### src/rtl/kyber_pkg.sv
// Shared Kyber constants and the coefficient RAM word layout, used by both the
// CBD sampler (writer) and the polynomial byte encoder (reader).
package kyber_pkg;

  localparam int KYBER_Q    = 3329;
  localparam int KYBER_N    = 256;
  localparam int COEFF_BITS = 12;

  // Two coefficients per RAM word, even-index coefficient in the low half.
  typedef struct packed {
    logic [15:0] hi;
    logic [15:0] lo;
  } ram_word_t;

  typedef enum logic {
    ST_IDLE,
    ST_RUN
  } enc_state_t;

  function automatic logic coeff_out_of_range(input logic [COEFF_BITS-1:0] c);
    return c >= COEFF_BITS'(KYBER_Q);
  endfunction

endpackage

### src/rtl/bit_packer_96.sv
// 96-bit LSB-first bit accumulator: appends 24 bits at the fill point and
// retires 64 bits from the bottom, both possibly in the same cycle.
module bit_packer_96
  import kyber_pkg::*;
(
  input  logic        clk,
  input  logic        rst,
  input  logic        clear,
  input  logic        push,
  input  logic [23:0] push_data,
  input  logic        pop,
  output logic [63:0] head,
  output logic [6:0]  count,
  output logic [6:0]  count_next
);

  logic [95:0] bits_q, bits_d;
  logic [6:0]  count_q, count_d;
  logic [6:0]  base;
  logic [95:0] shifted;

  // NOTE: every variable written here gets a default first, so no path leaves it unassigned and no latch is inferred.
  always_comb begin
    base    = pop ? count_q - 7'd64 : count_q;
    shifted = pop ? {64'd0, bits_q[95:64]} : bits_q;
    bits_d  = shifted;
    count_d = base;
    // Fresh bits land just above whatever survives this cycle's pop.
    if (push) begin
      bits_d  = shifted | ({72'd0, push_data} << base);
      count_d = base + 7'd24;
    end
    if (clear) begin
      bits_d  = '0;
      count_d = '0;
    end
  end

  // NOTE: nonblocking assignments for all flops so every register samples pre-edge values.
  always_ff @(posedge clk) begin
    if (rst) begin
      // NOTE: the buffer is a datapath register, not a memory, and is cleared so out_data reads 0 after reset.
      bits_q  <= '0;
      count_q <= '0;
    end else begin
      bits_q  <= bits_d;
      count_q <= count_d;
    end
  end

  assign head       = bits_q[63:0];
  assign count      = count_q;
  assign count_next = count_d;

endmodule

### src/rtl/poly_byte_encode.sv
// ByteEncode_12 of one polynomial from coefficient RAM into 64-bit stream words.
// Optional sticky range flag on output err: define POLY_BYTE_ENCODE_RANGE_CHECK_EN.
module poly_byte_encode
  import kyber_pkg::*;
#(
  parameter int NUM_WORDS = 128,
  parameter int ADDR_W    = 7
) (
  input  logic              clk,
  input  logic              rst,
  input  logic              start,
  output logic              busy,
  output logic              done,
  output logic              rd_en,
  output logic [ADDR_W-1:0] rd_addr,
  input  logic [31:0]       rd_data,
  output logic [63:0]       out_data,
  output logic              out_valid,
  input  logic              out_ready
`ifdef POLY_BYTE_ENCODE_RANGE_CHECK_EN
  ,
  output logic              err
`endif
);

  localparam int NUM_OUT   = NUM_WORDS * 3 / 8;
  localparam int OUT_CNT_W = $clog2(NUM_OUT);
  localparam int RD_CNT_W  = ADDR_W + 1;
  localparam int OUT_LAST_I = NUM_OUT - 1;
  localparam logic [RD_CNT_W-1:0]  NUM_WORDS_C = NUM_WORDS[RD_CNT_W-1:0];
  localparam logic [OUT_CNT_W-1:0] OUT_LAST    = OUT_LAST_I[OUT_CNT_W-1:0];

  enc_state_t            state_q, state_d;
  logic [RD_CNT_W-1:0]   rd_cnt_q, rd_cnt_d;
  logic [OUT_CNT_W-1:0]  out_cnt_q, out_cnt_d;
  logic                  rd_pend_q, rd_pend_d;
  logic                  done_q, done_d;

  ram_word_t   rd_word;
  logic [23:0] push_data;
  logic [7:0]  nibbles_unused;
  logic        clear;
  logic        fire;
  logic [6:0]  count;
  logic [6:0]  count_next;

  assign rd_word        = rd_data;
  assign push_data      = {rd_word.hi[COEFF_BITS-1:0], rd_word.lo[COEFF_BITS-1:0]};
  assign nibbles_unused = {rd_word.hi[15:12], rd_word.lo[15:12]};

  assign out_valid = (count >= 7'd64);
  assign fire      = out_valid && out_ready;

  bit_packer_96 u_packer (
    .clk        (clk),
    .rst        (rst),
    .clear      (clear),
    .push       (rd_pend_q),
    .push_data  (push_data),
    .pop        (fire),
    .head       (out_data),
    .count      (count),
    .count_next (count_next)
  );

  always_comb begin
    state_d   = state_q;
    rd_cnt_d  = rd_cnt_q;
    out_cnt_d = out_cnt_q;
    rd_pend_d = 1'b0;
    done_d    = 1'b0;
    rd_en     = 1'b0;
    clear     = 1'b0;
    case (state_q)
      ST_IDLE: begin
        if (start) begin
          state_d   = ST_RUN;
          rd_cnt_d  = '0;
          out_cnt_d = '0;
          clear     = 1'b1;
        end
      end
      ST_RUN: begin
        // A new read is only issued if its 24 bits still fit once the data in
        // flight this cycle has landed, so the buffer can never overflow.
        if (rd_cnt_q < NUM_WORDS_C && count_next <= 7'd72) begin
          rd_en     = 1'b1;
          rd_pend_d = 1'b1;
          rd_cnt_d  = rd_cnt_q + RD_CNT_W'(1);
        end
        if (fire) begin
          if (out_cnt_q == OUT_LAST) begin
            state_d = ST_IDLE;
            done_d  = 1'b1;
          end else begin
            out_cnt_d = out_cnt_q + OUT_CNT_W'(1);
          end
        end
      end
      default: state_d = ST_IDLE;
    endcase
  end

  always_ff @(posedge clk) begin
    if (rst) begin
      state_q   <= ST_IDLE;
      rd_cnt_q  <= '0;
      out_cnt_q <= '0;
      rd_pend_q <= 1'b0;
      done_q    <= 1'b0;
    end else begin
      state_q   <= state_d;
      rd_cnt_q  <= rd_cnt_d;
      out_cnt_q <= out_cnt_d;
      rd_pend_q <= rd_pend_d;
      done_q    <= done_d;
    end
  end

  assign busy    = (state_q == ST_RUN);
  assign done    = done_q;
  assign rd_addr = rd_cnt_q[ADDR_W-1:0];

`ifdef POLY_BYTE_ENCODE_RANGE_CHECK_EN
  logic err_q, err_d;

  // Flag tracks coefficients as they enter the buffer; encoding is unaffected.
  always_comb begin
    err_d = err_q;
    if (clear) begin
      err_d = 1'b0;
    end else if (rd_pend_q && (coeff_out_of_range(rd_word.lo[COEFF_BITS-1:0]) ||
                               coeff_out_of_range(rd_word.hi[COEFF_BITS-1:0]))) begin
      err_d = 1'b1;
    end
  end

  always_ff @(posedge clk) begin
    if (rst) err_q <= 1'b0;
    else     err_q <= err_d;
  end

  assign err = err_q;
`endif

endmodule
### config.mk
export PLATFORM = asap7
export DESIGN_NAME = poly_byte_encode
export DESIGN_NICKNAME = d
export VERILOG_FILES = /design/src/rtl/kyber_pkg.sv /design/src/rtl/bit_packer_96.sv /design/src/rtl/poly_byte_encode.sv
export SDC_FILE = /design/constraint.sdc
export NUM_CORES = 1
export LEC_CHECK = 0
export ABC_CLOCK_PERIOD_IN_PS = 390
export BUFFER_PORTS_ARGS = -buffer_cell BUFx4_ASAP7_75t_R
export CAP_MARGIN = 40
export CORE_ASPECT_RATIO = 1.5
export CORE_MARGIN = 1
export CORE_UTILIZATION = 55
export CORNER = TC
export DETAILED_ROUTE_END_ITERATION = 10
export PLACE_DENSITY_LB_ADDON = 0.1
export SYNTH_ARGS = -nofsm -noshare
export SYNTH_HDL_FRONTEND = slang
export SYNTH_SLANG_ARGS = --single-unit
export TNS_END_PERCENT = 100
### constraint.sdc
# times in ps, capacitances in fF
create_clock -name clk -period 390 [get_ports clk]
set_input_delay 117 -clock clk [delete_from_list [all_inputs] [get_ports clk]]
set_output_delay 117 -clock clk [all_outputs]
set_load 10 [all_outputs]
### asap7_excerpts/config.mk
# Excerpt of asap7/config.mk
# The design's config.mk overrides what is set with ?=.
export DONT_USE_CELLS          = *x1p*_ASAP7* *xp*_ASAP7*
export DONT_USE_CELLS          += SDF* ICG*
export PLACE_DENSITY ?= 0.60
export MIN_ROUTING_LAYER       ?= M2
export MIN_CLK_ROUTING_LAYER   ?= M4
export MAX_ROUTING_LAYER       ?= M7
### asap7_excerpts/tech.lef
# Excerpt of asap7/lef/asap7_tech_1x_201209.lef
LAYER M2
  TYPE ROUTING ;
  DIRECTION HORIZONTAL ;
  WIDTH 0.018 ;
  PITCH 0.045 0.036 ;
END M2
LAYER M3
  TYPE ROUTING ;
  DIRECTION VERTICAL ;
  PITCH 0.036 ;
  WIDTH 0.018 ;
END M3
LAYER M4
  TYPE ROUTING ;
  DIRECTION HORIZONTAL ;
  PITCH 0.048 ;
  WIDTH 0.024 ;
END M4
LAYER M5
  TYPE ROUTING ;
  DIRECTION VERTICAL ;
  PITCH 0.048 ;
  WIDTH 0.024 ;
END M5
LAYER M6
  TYPE ROUTING ;
  DIRECTION HORIZONTAL ;
  PITCH 0.064 ;
  WIDTH 0.032 ;
END M6
LAYER M7
  TYPE ROUTING ;
  DIRECTION VERTICAL ;
  PITCH 0.064 ;
  WIDTH 0.032 ;
  TYPE ROUTING ;
  DIRECTION VERTICAL ;
END M7
# Excerpt of asap7/lef/asap7sc7p5t_28_R_1x_220121a.lef
SITE asap7sc7p5t
  CLASS CORE ;
  SIZE 0.054 BY 0.270 ;
END asap7sc7p5t
### asap7_excerpts/setRC.tcl
# Excerpt of asap7/setRC.tcl
# Resistance in kohm and capacitance in fF, per um of wire. Final timing uses extracted values instead.
set_layer_rc -layer M2 -resistance 4.62311E-02 -capacitance 1.84542E-01
set_layer_rc -layer M3 -resistance 3.63251E-02 -capacitance 1.53955E-01
set_layer_rc -layer M4 -resistance 2.03083E-02 -capacitance 1.89434E-01
set_layer_rc -layer M5 -resistance 1.93005E-02 -capacitance 1.71593E-01
set_layer_rc -layer M6 -resistance 1.18619E-02 -capacitance 1.76146E-01
set_layer_rc -layer M7 -resistance 1.25311E-02 -capacitance 1.47030E-01
set_wire_rc -signal -resistance 3.23151E-02 -capacitance 1.73323E-01
set_wire_rc -clock -resistance 5.13971E-02 -capacitance 1.44549E-01
### asap7_excerpts/cells.lib
/* Parts of the Liberty data used for synthesis and timing (excerpt, values as in the source).
   Cells: for some kinds of gate, the type with the most total area after synthesis of run 1. Some
   cells of the worst setup path after synthesis of run 1 are included. Delay tables are given for
   some arcs of that path, cut to the rows and columns near its slews and loads. Of an arc's
   conditions, only those that set its delay on the path are kept. The other tables are samples, cut
   to their first index points. All files have the units and conditions of the first. Everything
   else is left out. */
/* asap7/lib/NLDM/asap7sc7p5t_AO_RVT_TT_nldm_211120.lib.gz */
library (asap7sc7p5t_AO_RVT_TT_nldm_211120) {
  delay_model : table_lookup;
  capacitive_load_unit (1,ff);
  leakage_power_unit : "1pW";
  time_unit : "1ps";
  voltage_unit : "1V";
  nom_temperature : 25;
  nom_voltage : 0.7;
  operating_conditions (PVT_0P7V_25C) {
    process : 1;
    temperature : 25;
    voltage : 0.7;
  }
  cell (AO21x1_ASAP7_75t_R) {
    area : 0.08748;
    leakage_power () {
      value : 121.333;
    }
    pin (Y) {
      direction : output;
      function : "(A1 * A2) + (B)";
    }
    pin (A1) {
      direction : input;
      capacitance : 0.556025;
      rise_capacitance : 0.556025;
      fall_capacitance : 0.547479;
    }
    pin (A2) {
      direction : input;
      capacitance : 0.57002;
      rise_capacitance : 0.57002;
      fall_capacitance : 0.56961;
    }
    pin (B) {
      direction : input;
      capacitance : 0.570737;
      rise_capacitance : 0.56451;
      fall_capacitance : 0.570737;
    }
  }
}
/* asap7/lib/NLDM/asap7sc7p5t_INVBUF_RVT_TT_nldm_220122.lib.gz */
library (asap7sc7p5t_INVBUF_RVT_TT_nldm_211120) {
  lu_table_template (delay_template_7x7_x1) {
    variable_1 : input_net_transition;
    variable_2 : total_output_net_capacitance;
  }
  power_lut_template (power_template_7x7_x1) {
    variable_1 : input_transition_time;
    variable_2 : total_output_net_capacitance;
  }
  cell (BUFx2_ASAP7_75t_R) {
    area : 0.0729;
    leakage_power () {
      value : 136.426;
    }
    pin (Y) {
      direction : output;
      function : "A";
      internal_power () {
        related_pin : "A";
        rise_power (power_template_7x7_x1) {
          index_1 ("5, 10, 20");
          index_2 ("1.44, 2.88, 5.76");
          values ( \
            "0.173793, 0.182104, 0.189609", \
            "0.170148, 0.177769, 0.186268", \
            "0.162561, 0.167426, 0.172883" \
          );
        }
      }
    }
    pin (A) {
      direction : input;
      capacitance : 0.534279;
      rise_capacitance : 0.534279;
      fall_capacitance : 0.53423;
    }
  }
  cell (INVx1_ASAP7_75t_R) {
    area : 0.04374;
    pin (Y) {
      direction : output;
      function : "!A";
      timing () {
        related_pin : "A";
        timing_sense : negative_unate;
        timing_type : combinational;
        cell_rise (delay_template_7x7_x1) {
          index_1 ("10, 20");
          index_2 ("5.76, 11.52, 23.04");
          values ( \
            "28.738, 51.4415, 96.774", \
            "32.4575, 55.0418, 100.506" \
          );
        }
      }
    }
    pin (A) {
      direction : input;
      capacitance : 0.619928;
      rise_capacitance : 0.619928;
      fall_capacitance : 0.619647;
    }
  }
}
/* asap7/lib/NLDM/asap7sc7p5t_OA_RVT_TT_nldm_211120.lib.gz */
library (asap7sc7p5t_OA_RVT_TT_nldm_211120) {
  lu_table_template (delay_template_7x7_x1) {
    variable_1 : input_net_transition;
    variable_2 : total_output_net_capacitance;
  }
  cell (OA21x2_ASAP7_75t_R) {
    area : 0.10206;
    leakage_power () {
      value : 177.822;
    }
    pin (Y) {
      direction : output;
      function : "(A1 * B) + (A2 * B)";
      timing () {
        related_pin : "B";
        timing_sense : positive_unate;
        timing_type : combinational;
        when : "(A1 * !A2)";
        cell_fall (delay_template_7x7_x1) {
          index_1 ("10, 20");
          index_2 ("1.44, 2.88");
          values ( \
            "18.7101, 21.695", \
            "22.3075, 25.2924" \
          );
        }
      }
    }
    pin (A1) {
      direction : input;
      capacitance : 0.554684;
      rise_capacitance : 0.547145;
      fall_capacitance : 0.554684;
    }
    pin (A2) {
      direction : input;
      capacitance : 0.584891;
      rise_capacitance : 0.583924;
      fall_capacitance : 0.584891;
    }
    pin (B) {
      direction : input;
      capacitance : 0.572654;
      rise_capacitance : 0.572654;
      fall_capacitance : 0.565111;
    }
  }
}
/* asap7/lib/NLDM/asap7sc7p5t_SEQ_RVT_TT_nldm_220123.lib */
library (asap7sc7p5t_SEQ_RVT_TT_nldm_220123) {
  power_lut_template (passive_power_template_7x1) {
    variable_1 : input_transition_time;
  }
  cell (DFFHQNx1_ASAP7_75t_R) {
    area : 0.2916;
    leakage_power () {
      value : 229.737;
    }
    pin (QN) {
      direction : output;
      function : "IQN";
    }
    pin (CLK) {
      direction : input;
      capacitance : 0.474736;
      rise_capacitance : 0.474467;
      fall_capacitance : 0.474736;
      internal_power () {
        when : "(!D * !QN)";
        fall_power (passive_power_template_7x1) {
          index_1 ("5, 10, 20");
          values ( \
            "0.573837, 0.570405, 0.564506" \
          );
        }
      }
    }
    pin (D) {
      direction : input;
      capacitance : 0.558822;
      rise_capacitance : 0.558822;
      fall_capacitance : 0.555706;
    }
    ff (IQN,IQNN) {
      clocked_on : "CLK";
      next_state : "!D";
    }
  }
}
/* asap7/lib/NLDM/asap7sc7p5t_SIMPLE_RVT_TT_nldm_211120.lib.gz */
library (asap7sc7p5t_SIMPLE_RVT_TT_nldm_211120) {
  lu_table_template (delay_template_7x7_x1) {
    variable_1 : input_net_transition;
    variable_2 : total_output_net_capacitance;
  }
  cell (AND2x2_ASAP7_75t_R) {
    area : 0.08748;
    leakage_power () {
      value : 149.786;
    }
    pin (Y) {
      direction : output;
      function : "(A * B)";
    }
    pin (A) {
      direction : input;
      capacitance : 0.483326;
      rise_capacitance : 0.483326;
      fall_capacitance : 0.470103;
    }
    pin (B) {
      direction : input;
      capacitance : 0.526322;
      rise_capacitance : 0.526025;
      fall_capacitance : 0.526322;
    }
  }
  cell (NOR2x1_ASAP7_75t_R) {
    area : 0.08748;
    pin (Y) {
      direction : output;
      function : "(!A * !B)";
      timing () {
        related_pin : "B";
        timing_sense : negative_unate;
        timing_type : combinational;
        cell_rise (delay_template_7x7_x1) {
          index_1 ("5, 10, 20");
          index_2 ("1.44, 2.88");
          values ( \
            "11.1629, 16.8677", \
            "12.7294, 18.3724", \
            "15.8252, 21.623" \
          );
        }
      }
    }
    pin (A) {
      direction : input;
      capacitance : 1.00136;
      rise_capacitance : 0.963743;
      fall_capacitance : 1.00136;
    }
    pin (B) {
      direction : input;
      capacitance : 1.01718;
      rise_capacitance : 1.01718;
      fall_capacitance : 1.01471;
    }
  }
  cell (XOR2x2_ASAP7_75t_R) {
    area : 0.16038;
    pin (Y) {
      direction : output;
      function : "(A * !B) + (!A * B)";
      timing () {
        related_pin : "A";
        timing_sense : negative_unate;
        timing_type : combinational;
        when : "B";
        cell_fall (delay_template_7x7_x1) {
          index_1 ("20, 40, 80");
          index_2 ("1.44, 2.88");
          values ( \
            "30.4971, 33.4898", \
            "34.4458, 37.431", \
            "39.7311, 42.7322" \
          );
        }
      }
    }
    pin (A) {
      direction : input;
      capacitance : 0.920837;
      rise_capacitance : 0.839147;
      fall_capacitance : 0.920837;
    }
    pin (B) {
      direction : input;
      capacitance : 0.972031;
      rise_capacitance : 0.972031;
      fall_capacitance : 0.964337;
    }
  }
}
After elaboration in Yosys (flattened, before gate mapping)

Cells that the tools add are included.
W data, S select, Z words.

Bitwise gates (word level): 3
Multiplexer cells: 20
Reductions and logical operators: 6
Equal/unequal tests: 5
$lt $le $gt $ge: 3
Shift-type cells: 1
$add $sub $neg: 4

Operators with widths:

| cell                  | number |
|---|---|
| $mux W96              | 2 |
| $or A96 B96 Y96       | 1 |
| $shl A24 B7 Y96       | 1 |
| $mux W7               | 3 |
| $mux W6               | 3 |
| $mux W8               | 2 |
| $pmux W8 S2           | 1 |
| $pmux W6 S2           | 1 |
| $add A8 B1 Y8 const B | 1 |
| $lt A8 B8 Y1 const B  | 1 |
| $add A7 B5 Y7 const B | 1 |
| $ge A7 B7 Y1 const B  | 1 |
| $le A7 B7 Y1 const B  | 1 |
| $mux W1               | 7 |
| $sub A7 B7 Y7 const B | 1 |
| $add A6 B1 Y6 const B | 1 |
| $eq A6 B6 Y1 const B  | 1 |
| $ne A2 B1 Y1 const B  | 2 |
| $ne A2 B2 Y1 const B  | 2 |
| $reduce_and A3 Y1     | 1 |
| $reduce_or A3 Y1      | 1 |
| $logic_and A1 B1 Y1   | 2 |
| $not A1 Y1            | 2 |
| $pmux W1 S2           | 1 |
| other kinds (2)       | 2 |

Input port bits: 36
Output and inout port bits: 75
Register bits: 120
Word-level logic and storage cells: 49

Logic depth before layout (Yosys ltp)

Gate-level depths: netlist of run 1.

Word-level depth: 10
Mapped depth: 10
Depth with buffers taken out: 7

By module

From an unflattened synthesis of run 1, not the netlist that was laid out.

Cell total of the unflattened synthesis: 1080
Area total of the unflattened synthesis: 127.254 um2

By module, submodules not included:

| module           | times used | area each (um2) | seq. area each (um2) | cells each |
|---|---|---|---|---|
| bit_packer_96    | 1          | 111.756         | 30.035               | 949 |
| poly_byte_encode | 1          | 15.499          | 4.957                | 131 |

Worst setup path after synthesis of run 1

Ideal clock, no wire load.

Path kind: in2out
Start: in out_ready
End: out rd_en
Arrival: 254.4 ps
Stages on the path: 5
Buffers on the path: 0
Required time: 273.0 ps
Path slack: 18.6 ps
Path through: NOR2x1 > XOR2x2 > OA21x2 > AO21x2 > INVx1

Cells in the longest elaborated chain, start to end: 9

Ends and longest elaborated chain:

| item                  | RTL line               | text |
|---|---|---|
| start, declared       | poly_byte_encode.sv:19 | `input logic out_ready` |
| $logic_and A1 B1 Y1 * | poly_byte_encode.sv:52 | `assign fire = out_valid && out_ready;` |
| $mux W7 *             | bit_packer_96.sv:24    | `base = pop ? count_q - 7'd64 : count_q;` |
| $add A7 B5 Y7         | bit_packer_96.sv:31    | `count_d = base + 7'd24;` |
| $mux W7 *             | bit_packer_96.sv:29    | `if (push) begin` |
| $mux W7 *             | bit_packer_96.sv:33    | `if (clear) begin` |
| $le A7 B7 Y1 *        | poly_byte_encode.sv:86 | `if (rd_cnt_q < NUM_WORDS_C && count_next <= 7'd72) begin` |
| $logic_and A1 B1 Y1 * | poly_byte_encode.sv:86 |  |
| $mux W1 *             | poly_byte_encode.sv:86 |  |
| $mux W1 *             | n/a                    |  |
| end, declared         | poly_byte_encode.sv:14 | `output logic rd_en,` |

Mark *: on every way between the ends. The rest lies on a longest branch, timed or not.

Worst setup path after layout of run 1

Start: reg u_packer.count_q[3] (netlist: u_packer.count[3])
End: out rd_en

Cells in the longest elaborated chain, start to end: 10
Elaborated cells between the ends (all ways): 11
Those cells by class: 2 x add/sub; 2 x order compare; 5 x mux; 2 x reduce/logical

Ends and longest elaborated chain:

| item                   | RTL line               | text |
|---|---|---|
| start, declared        | bit_packer_96.sv:18    | `logic [6:0] count_q, count_d;` |
| start signal, assigned | bit_packer_96.sv:47    | `count_q <= count_d;` |
| $ge A7 B7 Y1           | poly_byte_encode.sv:51 | `assign out_valid = (count >= 7'd64);` |
| $logic_and A1 B1 Y1    | poly_byte_encode.sv:52 |  |
| $mux W7 *              | bit_packer_96.sv:24    |  |
| $add A7 B5 Y7          | bit_packer_96.sv:31    |  |
| $mux W7 *              | bit_packer_96.sv:29    |  |
| $mux W7 *              | bit_packer_96.sv:33    |  |
| $le A7 B7 Y1 *         | poly_byte_encode.sv:86 |  |
| $logic_and A1 B1 Y1 *  | poly_byte_encode.sv:86 |  |
| $mux W1 *              | poly_byte_encode.sv:86 |  |
| $mux W1 *              | n/a                    |  |

Marks and branches as above.

Cells and area after synthesis of run 1, for the excerpt's cell types

Cells by type:

| cell                          | number | area (um2) |
|---|---|---|
| DFFHQNx1                      | 120    | 34.992 |
| BUFx2                         | 135    | 9.842 |
| OA21x2                        | 68     | 6.940 |
| AO21x1                        | 75     | 6.561 |
| AND2x2                        | 66     | 5.774 |
| INVx1                         | 125    | 5.468 |
| NOR2x1                        | 36     | 3.149 |
| XOR2x2                        | 1      | 0.160 |
| types not in the excerpt (30) | 405    | 47.750 |
| total                         | 1031   | 120.635 |

Worst setup path after synthesis of run 1, arc by arc

Ideal clock, no wire load.

Path kind: in2out
Input arrival: 117.0 ps

Arcs:

| cell   | arc     | transitions  | slew at the input (ps) | fanout | load (fF) | arc delay (ps) |
|---|---|---|---|---|---|---|
| NOR2x1 | B -> Y  | fall -> rise | 0.0                    | 3      | 2.01      | 11.9 |
| XOR2x2 | A -> Y  | rise -> fall | 23.3                   | 2      | 1.04      | 30.3 |
| OA21x2 | B -> Y  | fall -> fall | 11.0                   | 1      | 0.55      | 17.2 |
| AO21x2 | A1 -> Y | fall -> fall | 8.5                    | 4      | 3.38      | 29.8 |
| INVx1  | A -> Y  | fall -> rise | 17.8                   | 1      | 10.00     | 48.3 |

Arrival: 254.4 ps
Required time: 273.0 ps
Path slack: 18.6 ps

==> reports/qor.csv, run 1 <==
stage;metric;value;unit
logic_synthesis;post-synth top area cell;DFFHQNx1;
floorplan;I/O pins;111;
placement;Placer Congestion;0.645;
detailed_routing;wire length per cell;2.43;um
floorplan;Core Footprint;215;um2
detailed_routing;routed length on M2;1.02;mm
power_and_ir_drop;Power Density;7210;mW/mm2
sta;Final min period;413;ps
critical_path;Worst path max stage delay;66;ps
power_and_ir_drop;worst vdd ir;0.00256;V
global_routing;first-pass GRT wire length;4.45;mm
flow_run;max cap viols;0;
sta;Worst-Margin Slew;110;ps
sta;RSZ-0062 raised after global routing;yes;
clocking;Longest Clk Path Bufs;2;
critical_path;crit-path cells;AOI211x1 -> XOR2x2 -> OA21x2 -> AO21x2 -> INVx2 -> BUFx6f;
placement;Inst Count DP;1159;
final_layout;Post-layout nets;1088;
final_layout;area delta synth->final;11.8;%
detailed_routing;Top Metal Used;M5;
clocking;Worst-Skew Late Latency;85;ps
logic_synthesis;synthesized instance count;1031;
logic_synthesis;most frequent cell after synthesis;BUFx2;
clocking;CTS H-tree lvls;4;
logic_synthesis;synth top area cells;DFFHQNx1, BUFx2, OA21x2;
critical_path;CP Capture Type;output pin;
logic_synthesis;Syn Area/Cell;0.117;um2
logic_synthesis;Yosys top cell area share;29.0;%
power_and_ir_drop;Leak;139;nW
min_path;hold depth;1;
sta;setup tns final;-22.9;ps
logic_synthesis;Mapped Area;121;um2
clocking;root buffer cell;BUFx4;
critical_path;critical path type;reg2out;
logic_synthesis;synth cell count leaders;BUFx2, INVx1, DFFHQNx1, AO21x1, OA21x2;
sta;# setup viols final;1;
final_layout;number of diodes;0;
global_routing;vias in the first global route;8425;
power_and_ir_drop;Overall Power;0.972;mW
critical_path;Crit path depth;6;
sta;relative slew slack;65.7;%
min_path;hold crit path type;reg2reg;
logic_synthesis;synth warn;1;
critical_path;slowest CP cell;DFFHQNx1;
run_status;outcome;complete, but fails checks;
final_layout;Finished Core Util;62.8;%
critical_path;Crit Path Max Fanout;4;
detailed_routing;DRC;0;
sta;final period utilization;106;%
floorplan;Initial Util;56.2;%
sta;final worst slack;-22.9;ps
detailed_routing;DR pass1 iterations;4;
logic_synthesis;dominant synthesized flop cell;DFFHQNx1;
critical_path;Critical Path Start Type;register;
critical_path;r2r worst-path depth;9;
run_status;failing checks;setup timing;
floorplan;Total Die Area;284;um2
floorplan;num rows;66;
global_routing;largest net degree at the start of global routing;51;
critical_path;Worst EP arrival;296;ps
sta;Final Max Tran Viols;0;
floorplan;die width;14.1;um
detailed_routing;DR WL M4;267;um
clocking;CTS tree;built;
logic_synthesis;sequential element share of the synthesized area;29.0;%
critical_path;Buf/Inv on CP;2;
placement;port bufs;102;
final_layout;Layout Cells excl Fill;1196;
clocking;TritonCTS Buffers;17;
sta;clock skew;5.08;ps
detailed_routing;routed vias/inst;7.96;
sta;hold slack;52.6;ps
sta;fmax;2.42;GHz
detailed_routing;DR WL M3;1.53;mm
final_layout;share of cells above drive strength 1;39.0;%
placement;placed inst area;128;um2
logic_synthesis;FFs w/ async S/R, synth;0;%
logic_synthesis;Syn Nets;1067;
clocking;Worst-path clk slew;14;ps
detailed_routing;routed wire length;2.91;mm
global_routing;GRT Util Overall;12.5;%
global_routing;GRT overflow;0;
placement;pre-CTS setup slack;-4.25;ps
logic_synthesis;Synth cell types;38;
critical_path;delay-heaviest family, CP;compound AO/OA/AOI/OAI gates;
critical_path;Critical Path RT;273;ps
final_layout;final non-filler cell area;135;um2
logic_synthesis;flops & latches, synth;120;
placement;hpwl dp;2.20;mm
detailed_routing;via count;9519;
floorplan;Die Y;20.1;um
clocking;Sink Count;120;
sta;Final Hold Viols;0;
detailed_routing;DRT antenna net count;0;
detailed_routing;1st-iter DRT viols;282;
[sequential cells by signal (all words and copies together), names as in the netlist]
register         cells
done                 1
u_packer.bits_q     96
out_cnt_q            6
busy                 1
u_packer.count       7
rd_cnt_q             8
rd_pend_q            1
[power by group]
part	switching [mW]	total (mW)	internal [mW]
Clock	0.153	0.462	0.309
Sequential	0.00271	0.375	0.372
Combinational	0.0831	0.136	0.0524
[final timing paths]
| check | from | endpoint | slack (ps) |
|---|---|---|---|
| setup / recovery | u_packer.count[3] | rd_en | -23 |
| hold reg to reg | u_packer.bits_q[60] | u_packer.bits_q[60] | 53 |
| hold / removal | u_packer.bits_q[60] | u_packer.bits_q[60] | 53 |
| setup reg to reg | u_packer.count[1] | u_packer.bits_q[52] | 15 |
[placed cells by master (no fill, tap or decap), types with 3 or more instances in the layout]
| cell | instances |
|---|---|
| OR3x1 | 40 |
| AO32x1 | 31 |
| OAI21x1 | 19 |
| AOI21x1 | 27 |
| OA222x2 | 15 |
| BUFx2 | 3 |
| OR4x1 | 5 |
| AND2x2 | 66 |
| OAI22x1 | 29 |
| NAND2x1 | 39 |
| AOI211x1 | 16 |
| OA22x2 | 15 |
| AO21x1 | 74 |
| BUFx10 | 20 |
| AOI22x1 | 6 |
| BUFx3 | 38 |
| BUFx6f | 8 |
| OA21x2 | 68 |
| AO22x1 | 20 |
| OR2x2 | 25 |
| INVx2 | 3 |
| NOR2x1 | 35 |
| INVx1 | 122 |
| DFFHQNx1 | 118 |
| AO221x1 | 17 |
| BUFx4 | 102 |
| AO222x2 | 4 |
| AND3x1 | 39 |
| NOR3x1 | 6 |
| BUFx24 | 3 |
| BUFx4f | 5 |
| OA211x2 | 28 |
[what timing repair did]
item	in CTS	in global routing
endpoints found under the setup margin	2	5
setup buffers	6	0
gates cloned	0	0
gates resized for setup	12	1
hold buffers	0	0
endpoints found under the hold margin	0	0
pin swaps	1	0
[metal layers]
layer	vias to the layer above	global-route usage (%)
M4	91	2.87
M7	-	0
M2	5197	27.4
M6	0	0
M1	3626	-
M5	0	3.54
M3	605	26.5
[worst register-to-register path: cells and delay by family, from the launching register on]
family	cells	stage delay, ps
buf+inv	3	87
compound gates	4	121
simple gates	2	87
flops	1	62
[cell families after synthesis]
kind of cell	Yosys count	synth area share, %
buffers and inverters	272	13.7
and+or+nand+nor	261	19.5
AOI/OAI and AO/OA	375	37.4
DFF	120	29.0
xor gates and xnor gates	3	0.399
[cell type report]
type / instances / area (um2)
Multi-Input combinational cell: 639 / 69.2
Timing Repair Buffer: 149 / 15.2
Inverter: 125 / 5.51
Sequential cell: 120 / 35.0
Clock inverter: 1 / 0.102
Clock buffer: 30 / 5.89
Fill cell: 1240 / 79.8
Tap cell: 132 / 3.85
No activity file was read; power rests on OpenSTA's default activity.
==> run 2: changes to the inputs <==
--- a/config.mk
+++ b/config.mk
@@ -6,10 +6,9 @@
 export NUM_CORES = 1
 export LEC_CHECK = 0
 export ABC_CLOCK_PERIOD_IN_PS = 390
-export BUFFER_PORTS_ARGS = -buffer_cell BUFx4_ASAP7_75t_R
+export BUFFER_PORTS_ARGS = -buffer_cell BUFx2_ASAP7_75t_R
 export CAP_MARGIN = 40
 export CORE_ASPECT_RATIO = 1.5
-export CORE_MARGIN = 1
 export CORE_UTILIZATION = 55
 export CORNER = TC
 export DETAILED_ROUTE_END_ITERATION = 10
==> reports/qor.csv, run 2 (synthesis results as in run 1) <==
stage;metric;value;unit
run_status;outcome;complete, but fails checks;
run_status;failing checks;setup timing;
sta;setup tns final;-26.5;ps
final_layout;Post-layout nets;1084;
final_layout;final non-filler cell area;131;um2
critical_path;Critical Path RT;273;ps
placement;hpwl dp;2.19;mm
clocking;Worst-path clk slew;15;ps
critical_path;Crit Path Max Fanout;4;
power_and_ir_drop;Leak;129;nW
sta;Final Hold Viols;0;
clocking;CTS H-tree lvls;4;
power_and_ir_drop;Overall Power;0.932;mW
floorplan;die width;14.1;um
floorplan;Core Footprint;215;um2
clocking;CTS tree;built;
sta;Final Max Tran Viols;0;
critical_path;critical path type;reg2out;
global_routing;first-pass GRT wire length;4.50;mm
clocking;Sink Count;120;
power_and_ir_drop;worst vdd ir;0.00277;V
detailed_routing;via count;9521;
global_routing;largest net degree at the start of global routing;49;
final_layout;commonest non-fill, non-tap cell in the layout;INVx1;
detailed_routing;DR WL M3;1.51;mm
global_routing;GRT overflow;0;
flow_run;max cap viols;0;
critical_path;Worst EP arrival;299;ps
final_layout;most frequent cells in the layout;INVx1, DFFHQNx1, BUFx2;
sta;Final min period;416;ps
final_layout;max FFs per register;96;
floorplan;I/O pins;111;
global_routing;GRT Util Overall;12.6;%
clocking;Longest Clk Path Bufs;2;
sta;clock skew;5.87;ps
detailed_routing;routed length on M2;1.05;mm
detailed_routing;DRT antenna net count;0;
placement;placed inst area;125;um2
clocking;Hold Buf Count CTS;0;
final_layout;area delta synth->final;8.64;%
sta;Worst-Margin Slew;122;ps
critical_path;Critical R2R Launch;u_packer.count[0];
sta;final worst slack;-26.5;ps
min_path;hold crit path type;reg2reg;
sta;fmax;2.40;GHz
placement;pre-CTS setup slack;1.52;ps
clocking;TritonCTS Buffers;17;
sta;final period utilization;107;%
detailed_routing;wire length per cell;2.46;um
min_path;worst hold path endpoint;u_packer.bits_q[93];
final_layout;Biggest register;u_packer.bits_q;
floorplan;Initial Util;56.2;%
critical_path;Reg2Reg Setup Slack;9;ps
min_path;Hold Path Origin;u_packer.bits_q[93];
detailed_routing;routed vias/inst;7.98;
clocking;Worst-Skew Late Latency;85;ps
critical_path;r2r worst-path depth;7;
sta;relative slew slack;61.9;%
sta;RSZ-0062 raised after global routing;yes;
floorplan;num rows;66;
min_path;hold depth;1;
critical_path;CP Capture Type;output pin;
clocking;root buffer cell;BUFx4;
sta;hold slack;52.0;ps
detailed_routing;DR pass1 iterations;4;
detailed_routing;routed wire length;2.94;mm
detailed_routing;DR WL M4;261;um
global_routing;vias in the first global route;8428;
final_layout;number of diodes;0;
sta;# setup viols final;1;
detailed_routing;DRC;0;
floorplan;Die Y;20.1;um
detailed_routing;1st-iter DRT viols;241;
placement;Placer Congestion;0.637;
floorplan;Total Die Area;284;um2
critical_path;FF-to-FF End;u_packer.bits_q[29];
power_and_ir_drop;Power Density;7110;mW/mm2
placement;port bufs;102;
final_layout;share of cells above drive strength 1;38.7;%
critical_path;Critical Path Start Type;register;
==> run 2: changes by cell type in the layout (fill, tap and decap cells not counted), sizes merged <==
cell / before / now
INV: 126 / 128
BUF: 179 / 174
==> run 2: critical path, cell delays in order (launching register included) <==
cell      delay [ps]
DFFHQNx1          68
AOI211x1          30
XOR2x2            41
OA21x2            21
AO21x2            23
INVx2              8
BUFx6f            22
==> run 2: per-stage QoR <==
stage / std cells / utilization [%]
2_1_floorplan: 1031 / -
3_3_place_gp: 1156 / 58.2
3_5_place_dp: 1156 / 58.2
4_1_cts: 1193 / 61.0
5_1_grt: 1193 / 61.1
6_report: 1193 / 61.1
==> run 2: layout make-up <==
cell class | instances | area (um2)
clock buffer | 29 | 5.26
clock inverter | 3 | 0.248
fill | 1249 | 83.5
inverter | 125 | 5.50
multi-input combinational | 639 | 69.3
sequential | 120 | 35.0
tap | 132 | 3.85
timing repair buffer | 145 | 11.9
==> run 2: how the worst max path moves through the flow <==
stage                      start  slack, ps  endpoint
2_1_floorplan          out_ready         19     rd_en
3_3_place_gp           out_ready       -0.6     rd_en
3_5_place_dp           out_ready          2     rd_en
4_1_cts        u_packer.count[3]        -35     rd_en
5_1_grt        u_packer.count[3]        -37     rd_en
6_report       u_packer.count[3]        -26     rd_en
==> run 2: power by group <==
group	internal [mW]	total, mW	leakage, nW	switching, mW
Clock	0.274	0.427	7.94	0.153
Sequential	0.372	0.375	26.4	0.00279
Combinational	0.0474	0.130	94.8	0.0826
Total	0.694	0.932	129	0.238
==> run 2: per-layer routing <==
| layer | global-route usage [%] | vias to the layer above | part of all wire (%) |
|---|---|---|---|
| M3 | 26.4 | 589 | 51 |
| M2 | 27.5 | 5211 | 36 |
| M5 | 4.10 | 2 | 3.8 |
| M7 | 0 | - | 0.10 |
| M4 | 3.05 | 99 | 8.9 |
| M6 | 0 | 2 | 0 |
| M1 | - | 3618 | - |
==> run 2: repair_timing <==
action	in CTS	in global routing
gates cloned	1	0
gates resized for setup	11	1
setup buffers	4	0
pin swaps	2	1
setup endpoints to repair	1	1
==> run 3: changes to the inputs <==
--- a/config.mk
+++ b/config.mk
@@ -8,8 +8,10 @@
 export ABC_CLOCK_PERIOD_IN_PS = 390
 export BUFFER_PORTS_ARGS = -buffer_cell BUFx2_ASAP7_75t_R
 export CAP_MARGIN = 40
+export CELL_PAD_IN_SITES_DETAIL_PLACEMENT = 1
+export CELL_PAD_IN_SITES_GLOBAL_PLACEMENT = 1
 export CORE_ASPECT_RATIO = 1.5
-export CORE_UTILIZATION = 55
+export CORE_UTILIZATION = 46
 export CORNER = TC
 export DETAILED_ROUTE_END_ITERATION = 10
 export PLACE_DENSITY_LB_ADDON = 0.1
==> reports/qor.csv, run 3 (synthesis results as in run 1) <==
stage;metric;value;unit
critical_path;critical path type;reg2out;
sta;Worst-Margin Slew;117;ps
critical_path;FF-to-FF End;u_packer.bits_q[48];
final_layout;commonest non-fill, non-tap cell in the layout;INVx1;
sta;RSZ-0062 raised after global routing;yes;
global_routing;GRT Util Overall;12.0;%
power_and_ir_drop;Clock Power Share;44.0;%
sta;# setup viols final;1;
floorplan;num rows;73;
clocking;TritonCTS Buffers;17;
global_routing;vias in the first global route;8841;
final_layout;max FFs per register;96;
detailed_routing;routed wire length;3.29;mm
flow_run;max cap viols;0;
detailed_routing;DR pass1 iterations;4;
sta;setup tns final;-28.4;ps
clocking;root buffer cell;BUFx4;
run_status;failing checks;setup timing;
floorplan;Initial Util;46.5;%
sta;clock skew;5.86;ps
detailed_routing;DRT antenna net count;0;
sta;fmax;2.39;GHz
sta;hold slack;51.8;ps
power_and_ir_drop;NetSw;0.244;mW
power_and_ir_drop;Leak;130;nW
sta;final period utilization;107;%
clocking;Hold Buf Count CTS;0;
placement;placed inst area;126;um2
sta;relative slew slack;63.5;%
floorplan;Total Die Area;332;um2
final_layout;share of cells above drive strength 1;39.3;%
placement;hpwl dp;2.51;mm
floorplan;I/O pins;111;
final_layout;Post-layout nets;1094;
run_status;outcome;complete, but fails checks;
min_path;hold depth;1;
power_and_ir_drop;internal power;0.662;mW
critical_path;Critical Path Start Type;register;
sta;Final min period;418;ps
critical_path;Crit Path Max Fanout;4;
clocking;CTS tree;built;
power_and_ir_drop;part of the power in combinational logic;14.6;%
placement;pre-CTS setup slack;-2.65;ps
placement;port bufs;102;
final_layout;area delta synth->final;9.22;%
global_routing;first-pass GRT wire length;4.95;mm
critical_path;Critical Path RT;273;ps
clocking;Sink Count;120;
final_layout;number of diodes;0;
final_layout;final non-filler cell area;132;um2
critical_path;Reg2Reg Setup Slack;14;ps
detailed_routing;wire length per cell;2.71;um
floorplan;Core Footprint;260;um2
clocking;Worst-path clk slew;15;ps
critical_path;r2r worst-path depth;9;
final_layout;most frequent cells in the layout;INVx1, DFFHQNx1, BUFx2;
power_and_ir_drop;Power Density;6880;mW/mm2
min_path;worst hold path endpoint;u_packer.bits_q[93];
detailed_routing;routed vias/inst;7.86;
critical_path;Worst EP arrival;301;ps
power_and_ir_drop;sequential share of power;41.4;%
min_path;Hold Path Origin;u_packer.bits_q[93];
placement;Placer Congestion;0.605;
floorplan;Die Y;21.8;um
min_path;hold crit path type;reg2reg;
clocking;Longest Clk Path Bufs;2;
sta;final worst slack;-28.4;ps
sta;Final Hold Viols;0;
detailed_routing;via count;9565;
detailed_routing;1st-iter DRT viols;229;
global_routing;GRT overflow;0;
detailed_routing;DRC;0;
critical_path;CP Capture Type;output pin;
power_and_ir_drop;worst vdd ir;0.00245;V
clocking;CTS H-tree lvls;4;
critical_path;Critical R2R Launch;u_packer.count[3];
clocking;Worst-Skew Late Latency;87;ps
final_layout;Biggest register;u_packer.bits_q;
sta;Final Max Tran Viols;0;
floorplan;die width;15.2;um
global_routing;largest net degree at the start of global routing;47;
power_and_ir_drop;switching portion of total power;26.9;%
[run 3: cell count changes in the layout (fill, tap and decap cells not counted), moves of 2 or more]
cell and delta:
BUFx10 -2, BUFx2 -4, BUFx3 +14, BUFx4f +4
[run 3: area by class of cell]
type / count / area [um2]
fill: 1861 / 128
sequential: 120 / 35.0
timing repair buffer: 155 / 12.7
clock inverter: 4 / 0.321
multi-input combinational: 639 / 69.2
clock buffer: 28 / 4.74
inverter: 125 / 5.48
tap: 146 / 4.26
[run 3: worst max path at each step]
stage / from / to / slack (ps) / depth (start not counted)
global placement: out_ready / rd_en / -4 / 7
CTS: u_packer.count[3] / rd_en / -35 / 6
detailed placement: out_ready / rd_en / -3 / 7
global route: u_packer.count[4] / rd_en / -42 / 6
finish: u_packer.count[4] / rd_en / -28 / 6
floorplan: out_ready / rd_en / 19 / 5
[run 3: layer usage]
layer  GRT usage, %  vias up  wire length, um
M1                -     3639                -
M2             26.1     5322             1240
M3             26.0      516             1720
M4             3.16       86              248
M5             2.88        2               82
M6                0        0                0
M7                0        -                0
[run 3: critical path: stages, from the launching register on]
cell and delay (ps):
DFFHQNx1 65, AOI211x1 32, XOR2x2 41, OA21x2 21, AO21x2 23, INVx2 9, BUFx6f 22
[run 3: metrics by stage]
stage | std cells | utilization, % | total power, mW
after floorplan | 1031 | - | 0.490
after global placement | 1175 | 48.4 | 0.516
after detailed placement | 1175 | 48.4 | 0.516
after CTS | 1210 | 50.5 | 0.908
after global routing | 1217 | 50.7 | 0.928
final | 1217 | 50.7 | 0.906
[run 3: timing repair]
action                                  CTS  global route
resized for setup                         4             3
setup buffers                             3             7
pin swaps                                 2             2
endpoints found under the setup margin    1             7
[run 3: power by group through the flow]
| stage | clock, mW | combinational [mW] | sequential [mW] |
|---|---|---|---|
| CTS | 0.402 | 0.131 | 0.375 |
| global route | 0.417 | 0.137 | 0.374 |
| detailed placement | 0 | 0.130 | 0.386 |
| floorplan | 0 | 0.105 | 0.385 |
| finish | 0.399 | 0.132 | 0.375 |
| global placement | 0 | 0.130 | 0.386 |
